[config.mk]
export PLATFORM = ihp-sg13g2
export DESIGN_NAME = uart_cmd_parser
export DESIGN_NICKNAME = d
export VERILOG_FILES = /design/src/rtl/uart_cmd_parser.sv
export SDC_FILE = /design/constraint.sdc
export NUM_CORES = 1
export LEC_CHECK = 0
export ABC_CLOCK_PERIOD_IN_PS = 2400
export BUFFER_PORTS_ARGS = -buffer_cell sg13g2_buf_2
export CORE_MARGIN = 30
export CORE_UTILIZATION = 53
export DETAILED_ROUTE_END_ITERATION = 16
export MAX_ROUTING_LAYER = Metal4
export PLACE_DENSITY_LB_ADDON = 0.2
export SLEW_MARGIN = 30
export SYNTH_ARGS = -nofsm -noshare
export SYNTH_HDL_FRONTEND = slang
export SYNTH_SLANG_ARGS = --single-unit
[constraint.sdc]
create_clock -name clock -period 2.4 [get_ports clock]
set_input_delay 0.12 -clock clock [delete_from_list [all_inputs] [get_ports clock]]
set_output_delay 0.12 -clock clock [all_outputs]
set_load 0.1 [all_outputs]
[src/rtl/uart_cmd_parser.sv]
// uart_cmd_parser: drains RX FIFO bytes into a 4-byte command packet, validates
// length/checksum/opcode, executes a register write or read, and pushes a
// 2-byte ACK/NAK response into the TX FIFO. All outputs are registered.
module uart_cmd_parser #(
  parameter logic [7:0] CMD_WRITE = 8'h57,
  parameter logic [7:0] CMD_READ  = 8'h52,
  parameter logic [7:0] ACK_BYTE  = 8'h06,
  parameter logic [7:0] NAK_BYTE  = 8'h15
) (
  input  logic       clock,
  input  logic       reset,
  input  logic       rx_fifo_empty,
  input  logic [7:0] rx_fifo_data_out,
  output logic       rx_fifo_read_en,
  input  logic       packet_received,
  input  logic       tx_fifo_full,
  output logic [7:0] tx_fifo_data_in,
  output logic       tx_fifo_write_en,
  output logic [7:0] reg_addr,
  output logic [7:0] reg_wdata,
  output logic       reg_wr_en,
  output logic       reg_rd_en,
  input  logic [7:0] reg_rdata,
  output logic       busy,
  output logic [7:0] pkt_ok_count,
  output logic [7:0] pkt_err_count
);

  typedef enum logic [2:0] {
    S_COLLECT = 3'd0,
    S_EVAL    = 3'd1,
    S_WRITE   = 3'd2,
    S_READ    = 3'd3,
    S_RDLAT   = 3'd4,
    S_SEND0   = 3'd5,
    S_SEND1   = 3'd6
  } state_t;

  state_t     state_r, next_state_s;
  logic [2:0] idx_r;          // 0..4 = bytes captured, 5 = overflow
  logic       pending_r;      // end-of-packet seen, evaluation owed
  logic       capture_r;      // RX data for last pop is valid this cycle
  logic [7:0] buf_r [4];
  logic [7:0] rsp0_r, rsp1_r;
  logic [7:0] err_code_s;
  logic       tx_go_s;        // TX may accept a byte now
  logic       send_done_s;
  logic       rx_read_en_s, tx_write_en_s, reg_wr_en_s, reg_rd_en_s, busy_s;
  logic [7:0] tx_data_s, reg_addr_s, reg_wdata_s;

  function automatic logic [7:0] pkt_checksum(input logic [7:0] b0,
                                              input logic [7:0] b1,
                                              input logic [7:0] b2);
    return b0 + b1 + b2;
  endfunction

  // Packet validation: error code in priority order, 0 means executable
  always_comb begin
    err_code_s = 8'h00;
    if (idx_r != 3'd4) begin
      err_code_s = 8'h01;
    end else if (pkt_checksum(buf_r[0], buf_r[1], buf_r[2]) != buf_r[3]) begin
      err_code_s = 8'h02;
    end else if ((buf_r[0] != CMD_WRITE) && (buf_r[0] != CMD_READ)) begin
      err_code_s = 8'h03;
    end else begin
      err_code_s = 8'h00;
    end
  end

  // A push waits one idle cycle after the previous push so the full flag
  // already reflects that byte before the next decision.
  assign tx_go_s = !tx_fifo_full && !tx_fifo_write_en;

  // State register
  always_ff @(posedge clock or negedge reset) begin
    if (!reset) begin
      state_r <= S_COLLECT;
    end else begin
      state_r <= next_state_s;
    end
  end

  // Next-state logic
  always_comb begin
    next_state_s = state_r;
    case (state_r)
      S_COLLECT: begin
        if (pending_r && rx_fifo_empty && !rx_fifo_read_en) next_state_s = S_EVAL;
        else                                                next_state_s = S_COLLECT;
      end
      S_EVAL: begin
        if (err_code_s != 8'h00)        next_state_s = S_SEND0;
        else if (buf_r[0] == CMD_WRITE) next_state_s = S_WRITE;
        else                            next_state_s = S_READ;
      end
      S_WRITE: next_state_s = S_SEND0;
      S_READ:  next_state_s = S_RDLAT;
      S_RDLAT: next_state_s = S_SEND0;
      S_SEND0: begin
        if (tx_go_s) next_state_s = S_SEND1;
        else         next_state_s = S_SEND0;
      end
      S_SEND1: begin
        if (tx_go_s) next_state_s = S_COLLECT;
        else         next_state_s = S_SEND1;
      end
      default: next_state_s = S_COLLECT;
    endcase
  end

  // Output logic: next values of the registered outputs
  always_comb begin
    rx_read_en_s  = 1'b0;
    reg_wr_en_s   = 1'b0;
    reg_rd_en_s   = 1'b0;
    tx_write_en_s = 1'b0;
    reg_addr_s    = reg_addr;
    reg_wdata_s   = reg_wdata;
    tx_data_s     = tx_fifo_data_in;
    send_done_s   = 1'b0;

    if ((state_r == S_COLLECT) && (next_state_s == S_COLLECT) &&
        !rx_fifo_empty && !rx_fifo_read_en) begin
      rx_read_en_s = 1'b1;
    end else begin
      rx_read_en_s = 1'b0;
    end

    if (next_state_s == S_WRITE) begin
      reg_wr_en_s = 1'b1;
      reg_addr_s  = buf_r[1];
      reg_wdata_s = buf_r[2];
    end else if (next_state_s == S_READ) begin
      reg_rd_en_s = 1'b1;
      reg_addr_s  = buf_r[1];
    end else begin
      reg_wr_en_s = 1'b0;
      reg_rd_en_s = 1'b0;
    end

    if ((state_r == S_SEND0) && tx_go_s) begin
      tx_write_en_s = 1'b1;
      tx_data_s     = rsp0_r;
    end else if ((state_r == S_SEND1) && tx_go_s) begin
      tx_write_en_s = 1'b1;
      tx_data_s     = rsp1_r;
      send_done_s   = 1'b1;
    end else begin
      tx_write_en_s = 1'b0;
    end

    busy_s = (next_state_s != S_COLLECT);
  end

  // Packet datapath: byte capture, pending flag, response bytes
  always_ff @(posedge clock or negedge reset) begin
    if (!reset) begin
      idx_r     <= 3'd0;
      pending_r <= 1'b0;
      capture_r <= 1'b0;
      rsp0_r    <= 8'h00;
      rsp1_r    <= 8'h00;
      for (int i = 0; i < 4; i++) buf_r[i] <= 8'h00;
    end else begin
      capture_r <= rx_fifo_read_en;

      if (packet_received) begin
        pending_r <= 1'b1;
      end else if ((state_r == S_COLLECT) && (next_state_s == S_EVAL)) begin
        pending_r <= 1'b0;
      end else begin
        pending_r <= pending_r;
      end

      if (capture_r) begin
        if (idx_r < 3'd4) buf_r[idx_r[1:0]] <= rx_fifo_data_out;
        if (idx_r < 3'd5) idx_r <= idx_r + 3'd1;
      end else if (send_done_s) begin
        idx_r <= 3'd0;
      end else begin
        idx_r <= idx_r;
      end

      if (state_r == S_EVAL) begin
        rsp0_r <= (err_code_s != 8'h00) ? NAK_BYTE : ACK_BYTE;
        rsp1_r <= (err_code_s != 8'h00) ? err_code_s : buf_r[1];
      end else if (state_r == S_RDLAT) begin
        rsp1_r <= reg_rdata;
      end else begin
        rsp1_r <= rsp1_r;
      end
    end
  end

  // Registered outputs and saturating packet counters
  always_ff @(posedge clock or negedge reset) begin
    if (!reset) begin
      rx_fifo_read_en  <= 1'b0;
      tx_fifo_write_en <= 1'b0;
      tx_fifo_data_in  <= 8'h00;
      reg_addr         <= 8'h00;
      reg_wdata        <= 8'h00;
      reg_wr_en        <= 1'b0;
      reg_rd_en        <= 1'b0;
      busy             <= 1'b0;
      pkt_ok_count     <= 8'h00;
      pkt_err_count    <= 8'h00;
    end else begin
      rx_fifo_read_en  <= rx_read_en_s;
      tx_fifo_write_en <= tx_write_en_s;
      tx_fifo_data_in  <= tx_data_s;
      reg_addr         <= reg_addr_s;
      reg_wdata        <= reg_wdata_s;
      reg_wr_en        <= reg_wr_en_s;
      reg_rd_en        <= reg_rd_en_s;
      busy             <= busy_s;
      if (send_done_s && (rsp0_r == ACK_BYTE)) begin
        if (pkt_ok_count != 8'hFF) pkt_ok_count <= pkt_ok_count + 8'd1;
      end else if (send_done_s) begin
        if (pkt_err_count != 8'hFF) pkt_err_count <= pkt_err_count + 8'd1;
      end else begin
        pkt_ok_count <= pkt_ok_count;
      end
    end
  end

endmodule

### After elaboration in Yosys (flattened, before gate mapping)

Cells that the tools add are included.

| word-level totals | value |
|---|---|
| output and inout bits | 45 |
| logic and storage cells | 111 |
| bits in registers | 101 |
| input bits | 21 |

| operators by class | value |
|---|---|
| reduce and logical (&&, ||, !) cells | 30 |
| eq/ne operators | 18 |
| mux-type cells | 32 |
| bitwise gates (word level) | 2 |
| add/sub/neg operators | 5 |
| magnitude comparators | 4 |

Operator list:

| operator | number |
|---|---|
| $mux W8 | 10 |
| $bwmux W32 | 1 |
| $pmux W3 S6 | 1 |
| $add A8 B1 Y8 const B | 2 |
| $add A8 B8 Y8 | 2 |
| $demux W8 S2 | 1 |
| $ne A8 B7 Y1 const B | 2 |
| $ne A8 B8 Y1 const B | 2 |
| $mux W3 | 5 |
| $eq A3 B2 Y1 const B | 4 |
| $logic_and A1 B1 Y1 | 12 |
| $mux W1 | 11 |
| $reduce_bool A2 Y1 | 5 |
| $eq A3 B3 Y1 const B | 3 |
| $eq A8 B3 Y1 const B | 1 |
| $eq A8 B7 Y1 const B | 1 |
| $ne A8 B8 Y1 | 1 |
| $reduce_bool A8 Y1 | 1 |
| $eq A3 B1 Y1 const B | 2 |
| $logic_not A3 Y1 | 2 |
| $lt A3 B3 Y1 const B | 2 |
| $reduce_and A2 Y1 | 3 |
| $mux W5 | 1 |
| $logic_not A1 Y1 | 4 |
| 11 further kinds | 12 |

### Depth between registers and ports, before layout

Gate-level depths: netlist of the first run.

| logic depth | value |
|---|---|
| depth after elaboration | 13 |
| mapped depth | 16 |
| depth with buffers taken out | 11 |

### Worst setup path after synthesis of the first run

OpenSTA, ideal clock, no wires.

| path | value |
|---|---|
| path type | reg2reg |
| start | register buf_r[20] in the netlist's numbering |
| end | register reg_wdata[0] |
| data arrival time | 2.114 ns |
| path buffers | 3 |
| setup slack | 0.160 ns |
| required time | 2.274 ns |
| library setup time | 0.126 ns |
| stages on the path, launching flop included | 15 |
| period minus slack after synthesis | 2.240 ns |
| path through | dfrbpq_1 -> buf_8 -> xnor2_1 -> xnor2_1 -> xnor2_1 -> nor3_2 -> or4_1 -> and4_1 -> nor3_2 -> nand4_1 -> buf_4 -> xor2_1 -> nor4_2 -> buf_8 -> mux2_1 |

| on the way | value |
|---|---|
| word-level cells in the longest chain between the ends | 9 |

Ends and longest elaborated chain:

| what | line | text |
|---|---|---|
| start: declaration | 43 | `logic [7:0] buf_r [4];` |
| start signal: indexed assignment | 177 | `if (idx_r < 3'd4) buf_r[idx_r[1:0]] <= rx_fifo_data_out;` |
| $add A8 B8 Y8 (2 in series) | 54 | `return b0 + b1 + b2;` |
| $ne A8 B8 Y1 | 62 | `end else if (pkt_checksum(buf_r[0], buf_r[1], buf_r[2]) != buf_r[3]) begin` |
| $mux W8 | 62 |  |
| $mux W8 | 60 | `if (idx_r != 3'd4) begin` |
| $reduce_bool A8 Y1 | 93 | `if (err_code_s != 8'h00) next_state_s = S_SEND0;` |
| $mux W3 | 93 |  |
| $pmux W3 S6 | 87 | `case (state_r)` |
| $eq A3 B2 Y1 | 130 | `if (next_state_s == S_WRITE) begin` |
| end signal: assignment | 214 | `reg_wdata <= reg_wdata_s;` |
| end: declaration | 20 | `output logic [7:0] reg_wdata,` |

No other way between the ends.
A chain may end at the register's enable or synchronous reset.

### Worst setup path after layout of the first run

| path | value |
|---|---|
| start | register buf_r[28] in the netlist's numbering |
| end | register reg_wdata[2] |

| on the way | value |
|---|---|
| word-level cells in the longest chain between the ends | 9 |
| elaborated cells between the ends (all ways) | 15 |
| classes of those cells | add/sub: 2; eq/ne: 5; mux: 6; reduce/logical: 2 |

Ends and longest elaborated chain:

| what | line |
|---|---|
| $add A8 B8 Y8 / $ne A8 B7 Y1 (equally long branches) | 54, 64 |
| $add A8 B8 Y8 / $logic_and A1 B1 Y1 (equally long branches) | 54, 64 |
| $ne A8 B8 Y1 / $mux W2 (equally long branches) | 62, 64 |
| $mux W8 | 62 |
| $mux W8 | 60 |
| $reduce_bool A8 Y1 | 93 |
| $mux W3 * | 93 |
| $pmux W3 S6 * | 87 |
| $eq A3 B2 Y1 * | 130 |

Mark *: on every way between the ends. The rest lies on a longest branch, timed or not.

==> flow_metrics.env, run 1 <==
export IMPL_clkTransAtPathRegs_ps=40
export IMPL_drt_pre_antenna_iters=4
export IMPL_fin_tns_setup_ps=0
export IMPL_place_congestion=0.636
export IMPL_synth_cells=517
export IMPL_yosys_area_top_type_share=0.500
export IMPL_first_global_vias=4132
export IMPL_num_antenna_cells=0
export IMPL_dieHeight_um=193
export IMPL_worst_ep_arrival_time_ps=2480
export IMPL_comb_power_share=0.316
export IMPL_regToRegEndpoint="reg_wdata[2]"
export IMPL_cts_buffers_inserted=17
export IMPL_route_detailed_wl_per_inst_um=27.4
export IMPL_global_route_overflow_total=0
export IMPL_drcViolationCount=0
export IMPL_antenna_violations_before_repair=0
export IMPL_synth_warnings=1
export IMPL_slew_viol_final=0
export IMPL_finalSetupViolations=0
export IMPL_grt_first_pass_wirelength_mm=27.0
export IMPL_min_period_over_period=0.941
export IMPL_coreArea_sq_um=17600
export IMPL_synth_top_cells_by_area="sg13g2_dfrbpq_1, sg13g2_mux2_1, sg13g2_xnor2_1, sg13g2_nand2_1, sg13g2_o21ai_1"
export IMPL_cts_root_buffer_cell="sg13g2_buf_4"
export IMPL_timing_hold_worst_class="primary input to flip-flop"
export IMPL_avgSynthCellArea_sq_um=18.2
export IMPL_pwr_density_cell_nw_per_um2=504
export IMPL_intPower_mw=3.75
export IMPL_timing_setup_critical_path_class="flip-flop to flip-flop"
export IMPL_final_hold_violation_count=0
export IMPL_number_of_register_bits_inferred_by_synthesis=96
export IMPL_worstHoldEndpoint="rsp1_r[2]"
export IMPL_nets=660
export IMPL_antenna_violating_nets_post_route=0
export IMPL_synthDominantAreaCellType="sg13g2_dfrbpq_1"
export IMPL_fin_worst_skew_ps=6.96
export IMPL_switching_share=0.301
export IMPL_mappedNetlistNets=538
export IMPL_max_clock_path_buffers=2
export IMPL_tritoncts="built"
export IMPL_design_portCount=66
export IMPL_end_kind="flip-flop"
export IMPL_maxClockFrequency_mhz=443
export IMPL_finalWirelength_mm=17.4
export IMPL_crit_required_ps=2620
export IMPL_register_to_register_setup_slack_ps=140
export IMPL_finalInstanceArea_sq_um=10600
export IMPL_yosysSeqAreaShare=0.500
export IMPL_rr_worst_depth=13
export IMPL_floorplan_rows=35
export IMPL_result_of_the_run="finished with violations"
export IMPL_violations_in_the_final_reports="max-fanout violations"
export IMPL_fanout_violations=1
export IMPL_port_buffers=65
export IMPL_share_clk_of_total_power=0.167
export IMPL_max_cap_violations=0
export IMPL_post_route_cells_drive_above_1_share=0.171
export IMPL_pwr_share_seq=0.517
export IMPL_floorplan_initialDensity=0.535
export IMPL_startpoint_type="flip-flop"
export IMPL_critical_register_to_register_path_startpoint="buf_r[28]"
export IMPL_whs_path_depth=4
export IMPL_detailedPlacementHpwl_mm=13.5
export IMPL_slew_at_the_pin_closest_to_its_max_slew_limit_ps=449
export IMPL_die_area_sq_um=37300
export IMPL_timing_hold_ws_ps=34.1
export IMPL_vias=3963
export IMPL_viasPerCell=6.22
export IMPL_leakage_nw=500
export IMPL_slew_limit_headroom=0.821
export IMPL_drt_first_iter_violations=143
export IMPL_largest_net_degree_at_the_start_of_global_routing=17
export IMPL_irDropWorstVdd_mv=4.21
export IMPL_postPlaceCellArea_sq_um=9940
export IMPL_globalRouteTotalUtil=0.0875
export IMPL_numClockSinks=96
export IMPL_netSwitchingPower_mw=1.61
export IMPL_clock_latency_ps=340
export IMPL_tapCellCount=0
export IMPL_path_max_fanout=5
export IMPL_die_width_um=193
export IMPL_area_growth_syn_to_layout_pct=13.2
export IMPL_clock_period_minus_worst_slack_ps=2260
export IMPL_synthesis_area_sq_um=9410
export IMPL_netlist_cell_type_count=34
export IMPL_min_from="reg_rdata[2]"
export IMPL_cts_htree_levels=4
timing repair:
action | 4_1_cts | 5_1_grt
setup buffers | 4 | 10
endpoints found under the setup margin | 8 | 27
pin swaps | 2 | 17
hold endpoints to repair | 27 | 4
resized for setup | 0 | 10
hold buffers | 10 | 1
state kept, by name (all words and copies together), names as in the netlist:
signal and count:
rsp0_r 3, buf_r 32, pending_r 1, reg_wdata 8
rsp1_r 8, tx_fifo_write_en 1, tx_fifo_data_in 8, reg_rd_en 1
state_r 3, idx_r 3, reg_wr_en 1, reg_addr 8
pkt_ok_count 8, pkt_err_count 8, rx_fifo_read_en 1, busy 1
capture_r 1
cell usage after synthesis:
| library cell | count |
|---|---|
| sg13g2_inv_1 | 20 |
| sg13g2_or4_1 | 2 |
| sg13g2_or4_2 | 1 |
| sg13g2_a21oi_1 | 27 |
| sg13g2_xnor2_1 | 33 |
| sg13g2_o21ai_1 | 33 |
| sg13g2_nor3_2 | 3 |
| sg13g2_nand2_2 | 2 |
| sg13g2_nor2b_1 | 9 |
| sg13g2_buf_4 | 10 |
| sg13g2_nor2_1 | 18 |
| sg13g2_nor4_2 | 1 |
| sg13g2_buf_2 | 1 |
| sg13g2_or2_1 | 5 |
| sg13g2_buf_1 | 21 |
| sg13g2_and4_1 | 2 |
| sg13g2_a21o_1 | 15 |
| sg13g2_buf_8 | 6 |
| sg13g2_nand4_1 | 10 |
| sg13g2_nand3_1 | 20 |
| sg13g2_a22oi_1 | 7 |
| sg13g2_nand3b_1 | 1 |
| sg13g2_and3_1 | 7 |
| sg13g2_mux2_2 | 2 |
| sg13g2_a221oi_1 | 9 |
| sg13g2_or2_2 | 3 |
| sg13g2_nor3_1 | 13 |
| sg13g2_nand2b_1 | 9 |
| sg13g2_xor2_1 | 10 |
| sg13g2_dfrbpq_1 | 96 |
| sg13g2_nand2_1 | 46 |
| sg13g2_and2_1 | 21 |
| sg13g2_or3_1 | 2 |
| sg13g2_mux2_1 | 52 |
metrics by stage:
| step | setup slack (ps) | utilization | total power, mW | cells |
|---|---|---|---|---|
| 6_report | 141 | 0.605 | 5.36 | 637 |
| 5_1_grt | -1.01 | 0.605 | 5.60 | 637 |
| 4_1_cts | 27.9 | 0.598 | 5.32 | 626 |
| 3_5_place_dp | -16.5 | 0.565 | 4.39 | 595 |
| 3_3_place_gp | 66.4 | 0.565 | 4.37 | 595 |
| 2_1_floorplan | 160 | - | 4.07 | 517 |
cells by family (layout without fill, tap and decap cells):
kind of cell / Yosys count / after routing / share of synthesized area
AO/OA/AOI/OAI: 91 / 91 / 0.100
XOR/XNOR: 43 / 43 / 0.0663
buffers and inverters: 58 / 178 / 0.0592
flip-flops: 96 / 96 / 0.500
multiplexers: 54 / 54 / 0.105
AND/OR/NAND/NOR: 175 / 175 / 0.170
routing by layer:
metal   vias up  routed length, um  track usage
Metal4        0                292     0.000361
Metal3       66               8220        0.108
Metal5        -                  0            -
Metal1     2099                  -            -
Metal2     1798               8920        0.149
power groups by stage:
stage	Clock, mW	Combinational [mW]	Sequential [mW]
after floorplan	0	1.06	3.01
after global placement	0	1.58	2.78
after detailed placement	0	1.60	2.79
after CTS	0.910	1.64	2.77
after global routing	0.960	1.83	2.81
final	0.893	1.70	2.78
final cells by class:
cell class                      instances  area, sq um
Fill cell                             908         6940
Inverter                               20          109
Sequential cell                        96         4710
Clock buffer                           17          392
Timing Repair Buffer                  141         1280
Multi-Input combinational cell        363         4160
critical path, cell delays in order, from the launching register on:
cell and delay, ps:
sg13g2_dfrbpq_1 230, sg13g2_xnor2_1 120, sg13g2_xnor2_1 170, sg13g2_buf_1 120, sg13g2_nand2b_1 70, sg13g2_a221oi_1 90, sg13g2_or4_1 210, sg13g2_and4_1 120
sg13g2_nor3_2 80, sg13g2_nand4_1 190, sg13g2_xor2_1 200, sg13g2_nor4_2 210, sg13g2_buf_4 170, sg13g2_mux2_1 160
how the worst max path moves through the flow:
stage	slack (ps)	depth (start not counted)	start	to
floorplan	160	14	buf_r[20]	reg_wdata[0]
global placement	70	13	buf_r[26]	reg_wdata[0]
detailed placement	-20	12	buf_r[20]	reg_wdata[1]
CTS	30	13	buf_r[28]	reg_wdata[1]
global route	-1	13	buf_r[27]	reg_wdata[0]
finish	140	13	buf_r[28]	reg_wdata[2]
cells in the final DEF (no fill, tap or decap), types with 10 or more instances in the layout:
master,synthesis,routed
sg13g2_a21o_1,15,15
sg13g2_a21oi_1,27,26
sg13g2_and2_1,21,21
sg13g2_buf_1,21,57
sg13g2_buf_2,1,71
sg13g2_buf_8,6,17
sg13g2_dfrbpq_1,96,92
sg13g2_dlygate4sd3_1,0,11
sg13g2_inv_1,20,20
sg13g2_mux2_1,52,52
sg13g2_nand2_1,46,44
sg13g2_nand3_1,20,20
sg13g2_nand4_1,10,10
sg13g2_nor2_1,18,18
sg13g2_nor3_1,13,13
sg13g2_o21ai_1,33,33
sg13g2_xnor2_1,33,33
sg13g2_xor2_1,10,10
Note: power is estimated with default switching activity, not from simulation.
==> run 2: changes to the inputs <==
--- a/config.mk
+++ b/config.mk
@@ -8,7 +8,8 @@
 export ABC_CLOCK_PERIOD_IN_PS = 2400
 export BUFFER_PORTS_ARGS = -buffer_cell sg13g2_buf_2
 export CORE_MARGIN = 30
-export CORE_UTILIZATION = 53
+export CORE_UTILIZATION = 30
+export CTS_BUF_LIST = sg13g2_buf_16
 export DETAILED_ROUTE_END_ITERATION = 16
 export MAX_ROUTING_LAYER = Metal4
 export PLACE_DENSITY_LB_ADDON = 0.2
==> run 2 against run 1 <==
The flow still finishes with violations (max-fanout violations). Critical path depth stayed put. Die area is 51% higher. Sequential share of layout area is 1.6 points lower. Highest routed layer unchanged. First-iteration DRC count is 15% higher. Largest power group unchanged. Utilization is 24 points lower. Clock-buffer cell count stayed put. Critical endpoint is now busy. Power is 14% higher.
==> flow_metrics.env, run 2 (synthesis results as in run 1) <==
export IMPL_result_of_the_run="finished with violations"
export IMPL_violations_in_the_final_reports="max-fanout violations"
export IMPL_clock_latency_ps=220
export IMPL_vias=3997
export IMPL_drt_pre_antenna_iters=4
export IMPL_layout_area_seq_sq_um=4720
export IMPL_share_clk_of_total_power=0.247
export IMPL_final_hold_violation_count=0
export IMPL_max_cap_violations=0
export IMPL_finalSetupViolations=0
export IMPL_route_metal4_wl_um=387
export IMPL_timing_final_ws_setup_ps=116
export IMPL_critical_path_cell_chain="xnor2_1 -> xnor2_1 -> xnor2_1 -> buf_1 -> buf_1 -> buf_1 -> or4_2 -> a221oi_1 -> and3_1 -> buf_1 -> and4_1 -> a21o_1 -> nand4_1"
export IMPL_num_antenna_cells=0
export IMPL_switching_share=0.287
export IMPL_nets=674
export IMPL_numClockSinks=96
export IMPL_cts_htree_levels=4
export IMPL_timing_critical_path_slowest_stage_cell="sg13g2_or4_2"
export IMPL_routedLengthmetal2_mm=10.8
export IMPL_detailedPlacementHpwl_mm=15.6
export IMPL_worst_ep_arrival_time_ps=2350
export IMPL_antenna_violations_before_repair=0
export IMPL_viasPerCell=6.14
export IMPL_startpoint_type="flip-flop"
export IMPL_tapCellCount=0
export IMPL_fin_worst_skew_ps=10.5
export IMPL_multi_input_area_sq_um=4170
export IMPL_clkTransAtPathRegs_ps=30
export IMPL_grt_first_pass_wirelength_mm=29.4
export IMPL_post_route_cells_drive_above_1_share=0.186
export IMPL_layout_commonest_cell="sg13g2_dfrbpq_1"
export IMPL_path_max_fanout=5
export IMPL_maxClockFrequency_mhz=438
export IMPL_slew_viol_final=0
export IMPL_pwr_density_cell_nw_per_um2=550
export IMPL_place_congestion=0.616
export IMPL_global_route_overflow_total=0
export IMPL_area_growth_syn_to_layout_pct=17.6
export IMPL_netSwitchingPower_mw=1.75
export IMPL_largest_net_degree_at_the_start_of_global_routing=17
export IMPL_mostFrequentLayoutCells="sg13g2_dfrbpq_1, sg13g2_buf_2, sg13g2_buf_1"
export IMPL_cp_common_cell="sg13g2_buf_1"
export IMPL_pwr_share_seq=0.456
export IMPL_max_clock_path_buffers=2
export IMPL_intPower_mw=4.34
export IMPL_layoutNonFillerInstCount=651
export IMPL_clock_period_minus_worst_slack_ps=2280
export IMPL_dieHeight_um=237
export IMPL_port_buffers=65
export IMPL_cts_root_buffer_cell="sg13g2_buf_16"
export IMPL_floorplan_initialDensity=0.306
export IMPL_metal3RoutedLength_mm=8.81
export IMPL_cts_buffers_inserted=17
export IMPL_irDropWorstVdd_mv=5.96
export IMPL_numPlacedInstances=596
export IMPL_grt_setup_unrepaired="true"
export IMPL_largest_reg_flops=32
export IMPL_crit_required_ps=2460
export IMPL_drcViolationCount=0
export IMPL_coreArea_sq_um=30700
export IMPL_route_detailed_wl_per_inst_um=30.7
export IMPL_final_util=0.360
export IMPL_globalRouteTotalUtil=0.0655
export IMPL_place_ws_ps=13.3
export IMPL_comb_power_share=0.297
export IMPL_min_from="packet_received"
export IMPL_die_width_um=237
export IMPL_fanout_violations=1
export IMPL_antenna_violating_nets_post_route=0
export IMPL_leakage_nw=1290
export IMPL_regMostFlops="buf_r"
export IMPL_design_portCount=66
export IMPL_first_global_vias=4198
export IMPL_slew_at_the_pin_closest_to_its_max_slew_limit_ps=669
export IMPL_timing_hold_worst_class="primary input to flip-flop"
export IMPL_finalInstanceArea_sq_um=11100
export IMPL_end_kind="flip-flop"
export IMPL_critical_register_to_register_path_startpoint="buf_r[28]"
export IMPL_postPlaceCellArea_sq_um=9950
export IMPL_critPathLaunch="buf_r[28]"
export IMPL_slew_limit_headroom=0.733
export IMPL_timing_setup_critical_path_class="flip-flop to flip-flop"
export IMPL_drt_first_iter_violations=164
export IMPL_tritoncts="built"
export IMPL_timing_hold_ws_ps=68.9
export IMPL_timing_critical_path_slowest_cell_delay_ps=260
export IMPL_finalWirelength_mm=20.0
export IMPL_floorplan_rows=46
export IMPL_min_period_over_period=0.951
export IMPL_fillers=1949
export IMPL_die_area_sq_um=56200
[run 2: cell count changes in the layout (fill, tap and decap cells not counted), moves of 10 or more]
cell                  change
sg13g2_dlygate4sd3_1     -10
sg13g2_buf_1             +19
sg13g2_buf_16            +17
sg13g2_buf_8             -16
[run 2: critical path, delay by kind of cell (launching register included)]
family	cells	cell delay [ps]
AO/OA/AOI/OAI	2	270
XOR/XNOR	3	480
buffers and inverters	4	420
flip-flops	1	200
AND/OR/NAND/NOR	4	780
[run 2: layout make-up]
| class | count | share of cell area |
|---|---|---|
| sequential | 96 | 0.426 |
| clock buffer | 17 | 0.0697 |
| multi-input combinational | 363 | 0.377 |
| timing repair buffer | 155 | 0.117 |
| inverter | 20 | 0.00984 |
[run 2: repair_timing]
item	4_1_cts	5_1_grt
endpoints found under the setup margin	0	31
hold buffers	0	1
hold endpoints to repair	0	1
gates resized for setup	0	20
setup buffers	0	38
[run 2: stage by stage]
step / TNS (ps) / power (mW)
after floorplan: 0 / 4.07
after global placement: 0 / 4.43
after detailed placement: 0 / 4.44
after CTS: 0 / 5.97
after global routing: -481 / 6.38
final: 0 / 6.09
[run 2: metal layers]
layer / vias to the layer above / share of wire / GRT usage
Metal1: 2121 / - / -
Metal4: 0 / 0.019 / 0
Metal5: - / 0 / -
Metal2: 1807 / 0.54 / 0.117
Metal3: 69 / 0.44 / 0.0764
[run 2: power by group through the flow]
| stage | combinational, mW | sequential (mW) | clock (mW) |
|---|---|---|---|
| after floorplan | 1.06 | 3.01 | 0 |
| after CTS | 1.66 | 2.78 | 1.53 |
| after detailed placement | 1.64 | 2.80 | 0 |
| final | 1.81 | 2.78 | 1.50 |
| after global placement | 1.64 | 2.79 | 0 |
| after global routing | 1.98 | 2.81 | 1.59 |
[run 2: final timing paths]
path | slack [ps] | depth (start not counted) | endpoint
max | 120 | 13 | busy
min | 70 | 2 | pending_r
max reg2reg | 120 | 13 | busy
min reg2reg | 240 | 0 | capture_r
max in group asynchronous | 1480 | 4 | buf_r[22]
min in group asynchronous | 180 | 1 | state_r[2]
